--- config.mk ---
export PLATFORM = ihp-sg13g2
export DESIGN_NAME = fetch_sequencer
export DESIGN_NICKNAME = d
export VERILOG_FILES = /design/src/rtl/fetch_pkg.sv /design/src/rtl/fetch_perf_counter.sv /design/src/rtl/fetch_sequencer.sv
export SDC_FILE = /design/constraint.sdc
export NUM_CORES = 1
export LEC_CHECK = 0
export ABC_AREA = 1
export BUFFER_PORTS_ARGS = -buffer_cell sg13g2_buf_2
export CORE_MARGIN = 30
export CORE_UTILIZATION = 45
export DETAILED_ROUTE_END_ITERATION = 6
export HOLD_SLACK_MARGIN = 0.12
export PLACE_DENSITY = 0.77
export SLEW_MARGIN = 10
export SYNTH_ARGS = -nofsm -noshare
export SYNTH_HDL_FRONTEND = slang
export SYNTH_SLANG_ARGS = --single-unit
export TNS_END_PERCENT = 10
--- constraint.sdc ---
create_clock -name clk -period 2.35 [get_ports clk]
set_input_delay 0.47 -clock clk [delete_from_list [all_inputs] [get_ports clk]]
set_output_delay 0.47 -clock clk [all_outputs]
set_load 0.01 [all_outputs]
--- src/rtl/fetch_pkg.sv ---
// Shared definitions for the instruction fetch sequencer: state encoding,
// instruction field positions and the default halt word.
package fetch_pkg;

  typedef enum logic [1:0] {
    StIdle   = 2'd0,
    StRun    = 2'd1,
    StHalted = 2'd2
  } fetch_state_e;

  // Instruction byte layout: aux[7:5] rs[4] rt[3] opcode[2:0]
  localparam int unsigned OPC_LSB = 0;
  localparam int unsigned OPC_W   = 3;
  localparam int unsigned RT_BIT  = 3;
  localparam int unsigned RS_BIT  = 4;
  localparam int unsigned AUX_LSB = 5;
  localparam int unsigned AUX_W   = 3;

  localparam logic [7:0] HALT_WORD_DEFAULT = 8'hFF;

endpackage

--- src/rtl/fetch_perf_counter.sv ---
// 16-bit saturating event counter with enable and synchronous clear.
module fetch_perf_counter (
  input  logic        clk,
  input  logic        rst_n,
  input  logic        en,
  input  logic        clr,
  output logic [15:0] count
);

  logic [15:0] count_q;

  always_ff @(posedge clk or negedge rst_n) begin
    if (!rst_n) begin
      count_q <= 16'h0000;
    end else if (clr) begin
      count_q <= 16'h0000;
    end else if (en && (count_q != 16'hFFFF)) begin
      count_q <= count_q + 16'h0001;
    end
  end

  assign count = count_q;

endmodule

--- src/rtl/fetch_sequencer.sv ---
// PC and fetch controller between the instruction ROM and decode.
// Define FETCH_PERF_EN to build the accepted-transfer counter on fetch_count.
module fetch_sequencer
  import fetch_pkg::*;
#(
  parameter logic [7:0] HALT_WORD = HALT_WORD_DEFAULT,
  parameter logic [7:0] RESET_PC  = 8'h00
) (
  input  logic        clk,
  input  logic        rst_n,
  input  logic        start,
  input  logic [7:0]  start_addr,
  output logic [7:0]  imem_addr,
  input  logic [7:0]  imem_inst,
  output logic        out_valid,
  input  logic        out_ready,
  output logic [7:0]  out_inst,
  output logic [7:0]  out_pc,
  input  logic        redirect_valid,
  input  logic [7:0]  redirect_addr,
  output logic        running,
  output logic        halted,
  output logic [15:0] fetch_count
);

  fetch_state_e state_q, state_d;
  logic [7:0]   pc_q, pc_d;
  logic         out_valid_q, out_valid_d;
  logic [7:0]   out_inst_q, out_inst_d;
  logic [7:0]   out_pc_q, out_pc_d;
  logic         running_q, halted_q;
  logic         fetch_en;
  logic         start_ok;

  assign fetch_en = !out_valid_q || out_ready;
  assign start_ok = start && (state_q != StRun);

  always_comb begin
    state_d     = state_q;
    pc_d        = pc_q;
    out_valid_d = out_valid_q;
    out_inst_d  = out_inst_q;
    out_pc_d    = out_pc_q;
    unique case (state_q)
      StIdle: begin
        if (start_ok) begin
          pc_d        = start_addr;
          out_valid_d = 1'b0;
          state_d     = StRun;
        end
      end
      StRun: begin
        if (redirect_valid) begin
          // Flush: drop any unaccepted instruction and skip this cycle's fetch
          pc_d        = redirect_addr;
          out_valid_d = 1'b0;
        end else if (fetch_en) begin
          out_inst_d  = imem_inst;
          out_pc_d    = pc_q;
          out_valid_d = 1'b1;
          pc_d        = pc_q + 8'd1;
          if (imem_inst == HALT_WORD) begin
            state_d = StHalted;
          end
        end
      end
      StHalted: begin
        if (start_ok) begin
          pc_d        = start_addr;
          out_valid_d = 1'b0;
          state_d     = StRun;
        end else if (out_ready) begin
          out_valid_d = 1'b0;
        end
      end
      default: begin
        state_d     = StIdle;
        out_valid_d = 1'b0;
      end
    endcase
  end

  always_ff @(posedge clk or negedge rst_n) begin
    if (!rst_n) begin
      state_q     <= StIdle;
      pc_q        <= RESET_PC;
      out_valid_q <= 1'b0;
      out_inst_q  <= 8'h00;
      out_pc_q    <= 8'h00;
      running_q   <= 1'b0;
      halted_q    <= 1'b0;
    end else begin
      state_q     <= state_d;
      pc_q        <= pc_d;
      out_valid_q <= out_valid_d;
      out_inst_q  <= out_inst_d;
      out_pc_q    <= out_pc_d;
      running_q   <= (state_d == StRun);
      halted_q    <= (state_d == StHalted);
    end
  end

  assign imem_addr = pc_q;
  assign out_valid = out_valid_q;
  assign out_inst  = out_inst_q;
  assign out_pc    = out_pc_q;
  assign running   = running_q;
  assign halted    = halted_q;

`ifdef FETCH_PERF_EN
  fetch_perf_counter u_perf (
    .clk   (clk),
    .rst_n (rst_n),
    .en    (out_valid_q && out_ready),
    .clr   (start_ok),
    .count (fetch_count)
  );
`else
  assign fetch_count = 16'h0000;
`endif

endmodule
-- Yosys cells after proc, flatten, opt, wreduce, memory -nomap -nowiden
Cells that the tools add are included.
- bitwise logic cells: 1
- $add $sub $neg: 1
- equality and inequality tests: 10
- multiplexer cells: 15
- reductions and logical operators: 9
- operators with widths (operator ; number):
    $mux 8 ; 3
    $pmux 8 s2 ; 1
    $reduce_and 3->1 ; 3
    $add 8x1->8 const B ; 1
    $eq 8x8->1 const B ; 1
    $mux 2 ; 4
    $ne 3x3->1 const B ; 2
    $mux 1 ; 5
    $eq 2x1->1 const B ; 2
    $eq 2x2->1 const B ; 2
    $ne 2x1->1 const B ; 2
    $pmux 2 s2 ; 1
    $pmux 1 s3 ; 1
    $logic_not 2->1 ; 1
    $ne 2x2->1 const B ; 1
    $reduce_bool 2->1 ; 1
    $reduce_or 2->1 ; 1
    $logic_and 1x1->1 ; 1
    $logic_not 1->1 ; 1
    $logic_or 1x1->1 ; 1
    $not 1->1 ; 1
- input port bits: 29
- flip-flop bits (word level): 29
- word-level logic and storage cells: 43
- output and inout port bits: 43

-- Longest topological paths before layout
Gate-level depths: netlist of run 1.
- depth after elaboration: 6
- gate-level depth with buffers: 9
- mapped depth without buffers: 9

-- Least setup slack after synthesis of run 1
No wires, ideal clock.
- path type: in2reg
- start point: input start
- end point: register pc_q[1] (netlist: imem_addr[1])
- arrival time: 0.995 ns
- required time: 2.222 ns
- library setup time: 0.128 ns
- slack: 1.227 ns
- stages on the path: 6
- path buffers: 1
- cells stage by stage: nor2b_1 > nor2_1 > a21oi_1 > buf_2 > nand3_1 > o21ai_1
- word-level cells in the longest chain between the ends: 3
- RTL lines (what ; line ; text):
    start, declared ; fetch_sequencer.sv:11 ; input logic start,
    $logic_and 1x1->1 ; fetch_sequencer.sv:36 ; assign start_ok = start && (state_q != StRun);
    $ne 2x1->1 (no line) ; - ;
    $reduce_and 3->1 (no line) ; - ;
    end signal, assigned ; fetch_sequencer.sv:94 ; pc_q <= pc_d;
    end, declared ; fetch_sequencer.sv:27 ; logic [7:0] pc_q, pc_d;
Every way passes these cells.
A chain may end at the register's enable or synchronous reset.

-- Worst setup path in the final report of run 1
- start point: input start
- end point: register pc_q[7] (netlist: imem_addr[7])
The elaborated chain is that of the path after synthesis.

==> reports/qor.yml, run 1 <==
outcome:
  status: "completed"
global_route:
  grt_pass1_wl_um: 9270
  grt_start_max_net_pins: 9
  gr-total-overflow: 0
  grt_use_total_pct: 4.76
  antenna_found_initial: 0
  grt_pass1_vias: 1408
cts:
  ctsResizeCount: 0
  tritoncts: "done"
  cts_num_sinks: 27
  post-cts-setup-buffers: 0
  clkTransAtPathRegs_ns: 0.05
  h-tree-depth: 2
  cts_buffers: 5
  insertion_delay_ns: 0.20
  ctsRootBufferMaster: "buf_4"
  max-clock-path-buffers: 2
  ctsHoldBuffers: 0
power:
  p_total_mw: 1.57
  p_sw_mw: 0.446
  cellPowerDensity_nw_per_um2: 490
  power_frac_seq_pct: 59.3
  p_int_mw: 1.13
  irDropWorstVdd_uv: 3880
  clock_power_share_pct: 10.9
  swShare_pct: 28.3
  comb_power_share_pct: 29.9
  p_leak_nw: 175
sta:
  post-route-period-util_pct: 52.9
  finalCriticalPeriod_ns: 1.24
  skew_ns: 0.00551
  slew_viol_final: 0
  hold_viol: 0
  fin_setup_tns_ns: 0
  fmax_ghz: 0.804
  relSlewSlack_pct: 91.8
  worst_slew_pin_slew_ns: 0.205
  fanout_violations: 0
  setup-violations-final: 0
  fin_ws_ns: 1.11
  rsz0062_at_grt: "false"
  hold_ws_ns: 0.307
die:
  tapCellCount: 0
  dieWidth_um: 136
  start_util_pct: 45.8
  die_y_um: 136
  die_area_um2: 18600
  rows: 20
  ioPinCount: 72
  coreArea_um2: 5730
finish:
  syn_to_final_growth_pct: 22.5
  layout_common_cells: "55 x buf_2, 27 x dfrbpq_1, 26 x a21oi_1"
  antenna_cells: 0
  drive_above_1_share_pct: 27.3
  mostFrequentLayoutCell: "buf_2"
  fin_util_pct: 56.0
  fin_cells: 249
  final_cell_area_um2: 3210
  nets: 279
critical_path:
  startpoint_type: "input port"
  crit_fanout: 8
  cp_cell_sequence: "buf_2 > nor2b_1 > nor2_1 > a21oi_1 > buf_1 > inv_2 > a21oi_1 > nand2_1 > nand2_1"
  crit_cells: 9
  r2r_cells: 10
  crit_slowest_cell: "buf_1"
  r2r-start: "running"
  critical_path_required_ns: 2.44
  startpoint: "start"
  cpLargestDelayFamily: "buffers and inverters"
  endpoint_kind: "flip-flop"
  rrSetupSlack_ns: 1.15
  arrival_ns: 1.33
  max_stage_delay_ns: 0.21
  crit_end: "imem_addr[7]"
  r2r_end: "out_inst[6]"
  crit_type: "input port to flip-flop"
  path_buf_inv: 3
run:
  maxCapViolations: 0
drt:
  drt_wl_total_um: 6380
  dr_total_vias: 1284
  drt_iter0_drc: 62
  drcViolationCount: 0
  viasPerCell: 5.16
  drt-pass1-iter-count: 4
  wl_per_cell_um: 25.6
  drtAntennaViolNets: 0
placement:
  pre_cts_ws_ns: 0.905
  hpwl_um: 5480
  routabilityCongestion: 0.547
  dp_cells: 243
  io_buffers: 55
  dpl_cell_area_um2: 3140
yosys:
  synth_warnings: 1
  syn_area_um2: 2620
  ys_ff_latch: 27
  synth_cell_type_count: 24
  synthCells: 182
  seq_area_frac_synth_pct: 50.4
  synth_area_per_cell_um2: 14.4
min_path:
  hold_path_class: "flip-flop to flip-flop"
[cells in the mapped netlist, drive strengths merged]
library cell	count	area share, %
dfrbpq	27	50
a21oi	26	9.0
inv	26	5.7
buf	22	7.3
nor2	20	5.9
nand2	17	4.7
o21ai	13	4.5
nand3	11	3.8
nand2b	7	2.4
a21o	2	0.97
mux2	2	1.4
nand4	2	0.83
nor3	2	0.97
a221oi	1	0.55
nor2b	1	0.35
nor4	1	0.41
tielo	1	0.28
xnor2	1	0.55
[state kept, by name (all words and copies together), names as in the netlist]
signal and flops:
imem_addr 8, out_inst 8, out_pc 8, halted 1
out_valid 1, running 1
[metal layers]
metal	part of all wire, %	wire length (µm)	GRT usage [%]	vias to the layer above
Metal5	0	0	0	-
Metal4	1.0	64	0	0
Metal3	53	3360	8.94	16
Metal2	46	2950	10.2	556
Metal1	-	-	-	712
[tightest hold or removal path, delay by kind of cell (launching register included)]
| family | cells | cell delay (ns) |
|---|---|---|
| AOI/OAI and AO/OA | 1 | 0.03 |
| DFF | 1 | 0.18 |
| and+or+nand+nor | 1 | 0.06 |
[layout make-up]
class | count | area, µm²
flip-flops and latches | 27 | 1320
repair buffers | 68 | 593
fillers | 320 | 2520
tie cells | 16 | 116
multi-input cells | 106 | 954
clock buffers | 5 | 72.6
clock inverters | 1 | 5.44
inverters | 26 | 149
[cells by family (layout without fill, tap and decap cells)]
logic type	Yosys count	in the layout	synth area share (%)
simple gates	61	61	19.4
buf+inv	48	100	12.9
compound gates	42	42	15.0
flops	27	27	50.4
mux	2	2	1.38
other cells	1	16	0.277
xor+xnor	1	1	0.553
[how the worst min path moves through the flow]
stage,depth (start not counted),slack (ns),to,from
floorplan,2,0.31,out_inst[0],out_inst[0]
global placement,2,0.29,out_inst[0],out_inst[0]
detailed placement,2,0.29,out_inst[0],out_inst[0]
CTS,2,0.31,out_inst[0],out_inst[0]
global route,2,0.32,out_inst[0],out_inst[0]
finish,2,0.31,out_inst[0],out_inst[0]
[power by group through the flow]
stage          registers (mW)  logic (mW)  clock network (mW)
2_1_floorplan           0.957       0.232                   0
3_3_place_gp            0.935       0.468                   0
3_5_place_dp            0.938       0.478                   0
4_1_cts                 0.933       0.478               0.177
5_1_grt                 0.946       0.532               0.194
6_report                0.932       0.470               0.171
Power figures use the tool's default switching activity.
==> run 2, diff against run 1 <==
clock period = 1.19 ns   (was 2.35 ns; I/O delays follow)
==> run 2 against run 1 <==
Against the previous run:
- sequential share of layout area decreased by 0.53 points
- sequential power increased by 95%
- routed wire length increased by 1.8%
- via count increased by 2.6%
- flip-flop and latch count unchanged
==> reports/qor.yml, run 2 (same netlist as run 1, synthesis figures left out) <==
outcome:
  status: "completed"  # unchanged
critical_path:
  crit_fanout: 7  # was 8
  startpoint_type: "flip-flop"  # was input port
  critical_path_required_ns: 1.26  # was 2.44 ns
  endpoint_kind: "flip-flop"  # unchanged
  path_buf_inv: 2  # was 3
  cp_cell_sequence: "inv_1 > nor2_2 > nor2_1 > a21oi_1 > buf_1 > nand3_1 > o21ai_1"  # was buf_2 > nor2b_1 > nor2_1 > a21oi_1 > buf_1 > inv_2 > a21oi_1 > nand2_1 > nand2_1
  crit_type: "flip-flop to flip-flop"  # was input port to flip-flop
  arrival_ns: 1.14  # was 1.33 ns
  cpLargestDelayFamily: "simple AND/OR/NAND/NOR gates"  # was buffers and inverters
  max_stage_delay_ns: 0.21  # about the same
  crit_slowest_cell: "dfrbpq_1"  # was buf_1
  startpoint: "running"  # was start
  r2r-start: "running"  # unchanged
sta:
  fin_setup_tns_ns: 0  # unchanged
  fanout_violations: 0  # unchanged
  relSlewSlack_pct: 92.0  # was 91.8%
  fmax_ghz: 0.930
  worst_slew_pin_slew_ns: 0.201  # was 0.205 ns
  post-route-period-util_pct: 90.4
  rsz0062_at_grt: "false"  # unchanged
  slew_viol_final: 0  # unchanged
  setup-violations-final: 0  # unchanged
  hold_viol: 0  # unchanged
  skew_ns: 0.00632  # was 0.00551 ns
  finalCriticalPeriod_ns: 1.08
die:
  coreArea_um2: 5730  # unchanged
  ioPinCount: 72  # unchanged
  rows: 20  # unchanged
  die_y_um: 136  # unchanged
  start_util_pct: 45.8  # unchanged
  die_area_um2: 18600  # unchanged
  tapCellCount: 0  # unchanged
  dieWidth_um: 136  # unchanged
power:
  p_int_mw: 2.24  # was 1.13 mW
  irDropWorstVdd_uv: 7390  # was 3880 µV
  clock_power_share_pct: 11.0  # was 10.9%
  p_leak_nw: 172  # was 175 nW
  comb_power_share_pct: 31.1  # was 29.9%
  power_frac_seq_pct: 57.9  # was 59.3%
  swShare_pct: 28.6  # was 28.3%
  cellPowerDensity_nw_per_um2: 965  # was 490 nW/µm²
  p_sw_mw: 0.898  # was 0.446 mW
drt:
  drcViolationCount: 0  # unchanged
  drt-pass1-iter-count: 4  # unchanged
  dr_total_vias: 1317  # was 1284
  drt_wl_total_um: 6490  # was 6380 µm
  viasPerCell: 5.19  # was 5.16
  drtAntennaViolNets: 0  # unchanged
  drt_iter0_drc: 67  # was 62
  wl_per_cell_um: 25.6  # about the same
cts:
  tritoncts: "done"  # unchanged
  ctsRootBufferMaster: "buf_4"  # unchanged
  post-cts-setup-buffers: 0  # unchanged
  clkTransAtPathRegs_ns: 0.05  # about the same
  h-tree-depth: 2  # unchanged
  max-clock-path-buffers: 2  # unchanged
  cts_buffers: 5  # unchanged
  cts_num_sinks: 27  # unchanged
  insertion_delay_ns: 0.20  # about the same
placement:
  routabilityCongestion: 0.549  # was 0.547
  io_buffers: 55  # unchanged
  hpwl_um: 5580  # was 5480 µm
global_route:
  grt_start_max_net_pins: 9  # unchanged
  grt_pass1_vias: 1387  # was 1408
  grt_use_total_pct: 4.72  # was 4.76%
  gr-total-overflow: 0  # unchanged
  grt_pass1_wl_um: 9200  # was 9270 µm
  antenna_found_initial: 0  # unchanged
finish:
  antenna_cells: 0  # unchanged
  fin_util_pct: 56.8  # was 56.0%
  seqCellArea_um2: 1320  # unchanged
  fillers: 328  # was 320
  multi_input_area_um2: 954  # unchanged
  layout_common_cells: "58 x buf_2, 27 x dfrbpq_1, 26 x a21oi_1"  # was 55 x buf_2, 27 x dfrbpq_1, 26 x a21oi_1
  syn_to_final_growth_pct: 24.1  # was 22.5%
  drive_above_1_share_pct: 28.0  # was 27.3%
  nets: 284  # was 279
  mostFrequentLayoutCell: "buf_2"  # unchanged
min_path:
  hold_path_startpoint: "imem_inst[7]"  # was out_inst[0]
  hold_path_class: "input port to flip-flop"  # was flip-flop to flip-flop
run:
  maxCapViolations: 0  # unchanged
-- run 2: cell type report --
| type | instances | share of cell area [%] |
|---|---|---|
| tie cells | 16 | 3.57 |
| clock inverters | 1 | 0.167 |
| clock buffers | 5 | 2.23 |
| multi-input cells | 106 | 29.3 |
| repair buffers | 73 | 19.5 |
| flip-flops and latches | 27 | 40.6 |
| inverters | 26 | 4.57 |
-- run 2: stage by stage --
step | power [mW] | cells | setup WS [ns] | instance area (µm²) | hold WS, ns
after CTS | 3.17 | 254 | 0.0829 | 3250 | 0.207
after global placement | 2.79 | 248 | 0.115 | 3170 | 0.290
final | 3.14 | 254 | 0.114 | 3260 | 0.215
after global routing | 3.32 | 254 | 0.0316 | 3260 | 0.218
after detailed placement | 2.82 | 248 | 0.0669 | 3170 | 0.294
after floorplan | 2.35 | 197 | 0.202 | 2730 | 0.306
-- run 2: power by group through the flow --
stage                     clock network (mW)  logic (mW)  registers [mW]
after floorplan                            0       0.458            1.89
after global placement                     0       0.959            1.83
after detailed placement                   0       0.984            1.84
after CTS                              0.354       0.991            1.82
after global routing                   0.377        1.10            1.84
final                                  0.347       0.976            1.82
-- run 2: worst register-to-register path: cells and delay by family (launching register included) --
kind / cells / stage delay (ns)
simple gates: 3 / 0.26
buf+inv: 2 / 0.25
compound gates: 2 / 0.23
flops: 1 / 0.21
-- run 2: timing repair --
item	4_1_cts	5_1_grt
resized for setup	0	2
hold buffers	0	0
setup endpoints to repair	0	1
-- run 2: per-layer routing --
| metal | global-route usage (%) | share of wire [%] | wire, µm |
|---|---|---|---|
| Metal3 | 8.55 | 53 | 3410 |
| Metal5 | 0 | 0 | 0 |
| Metal2 | 10.5 | 47 | 3050 |
| Metal4 | 0 | 0.48 | 31 |
-- run 2: final timing paths --
check	endpoint	slack, ns	cells past startpoint
max in group asynchronous	out_inst[3]	0.67	2
min in group asynchronous	out_inst[5]	0.28	1
max	imem_addr[4]	0.11	7
min	out_inst[7]	0.21	3
min reg2reg	out_inst[3]	0.31	2
max reg2reg	imem_addr[4]	0.11	7
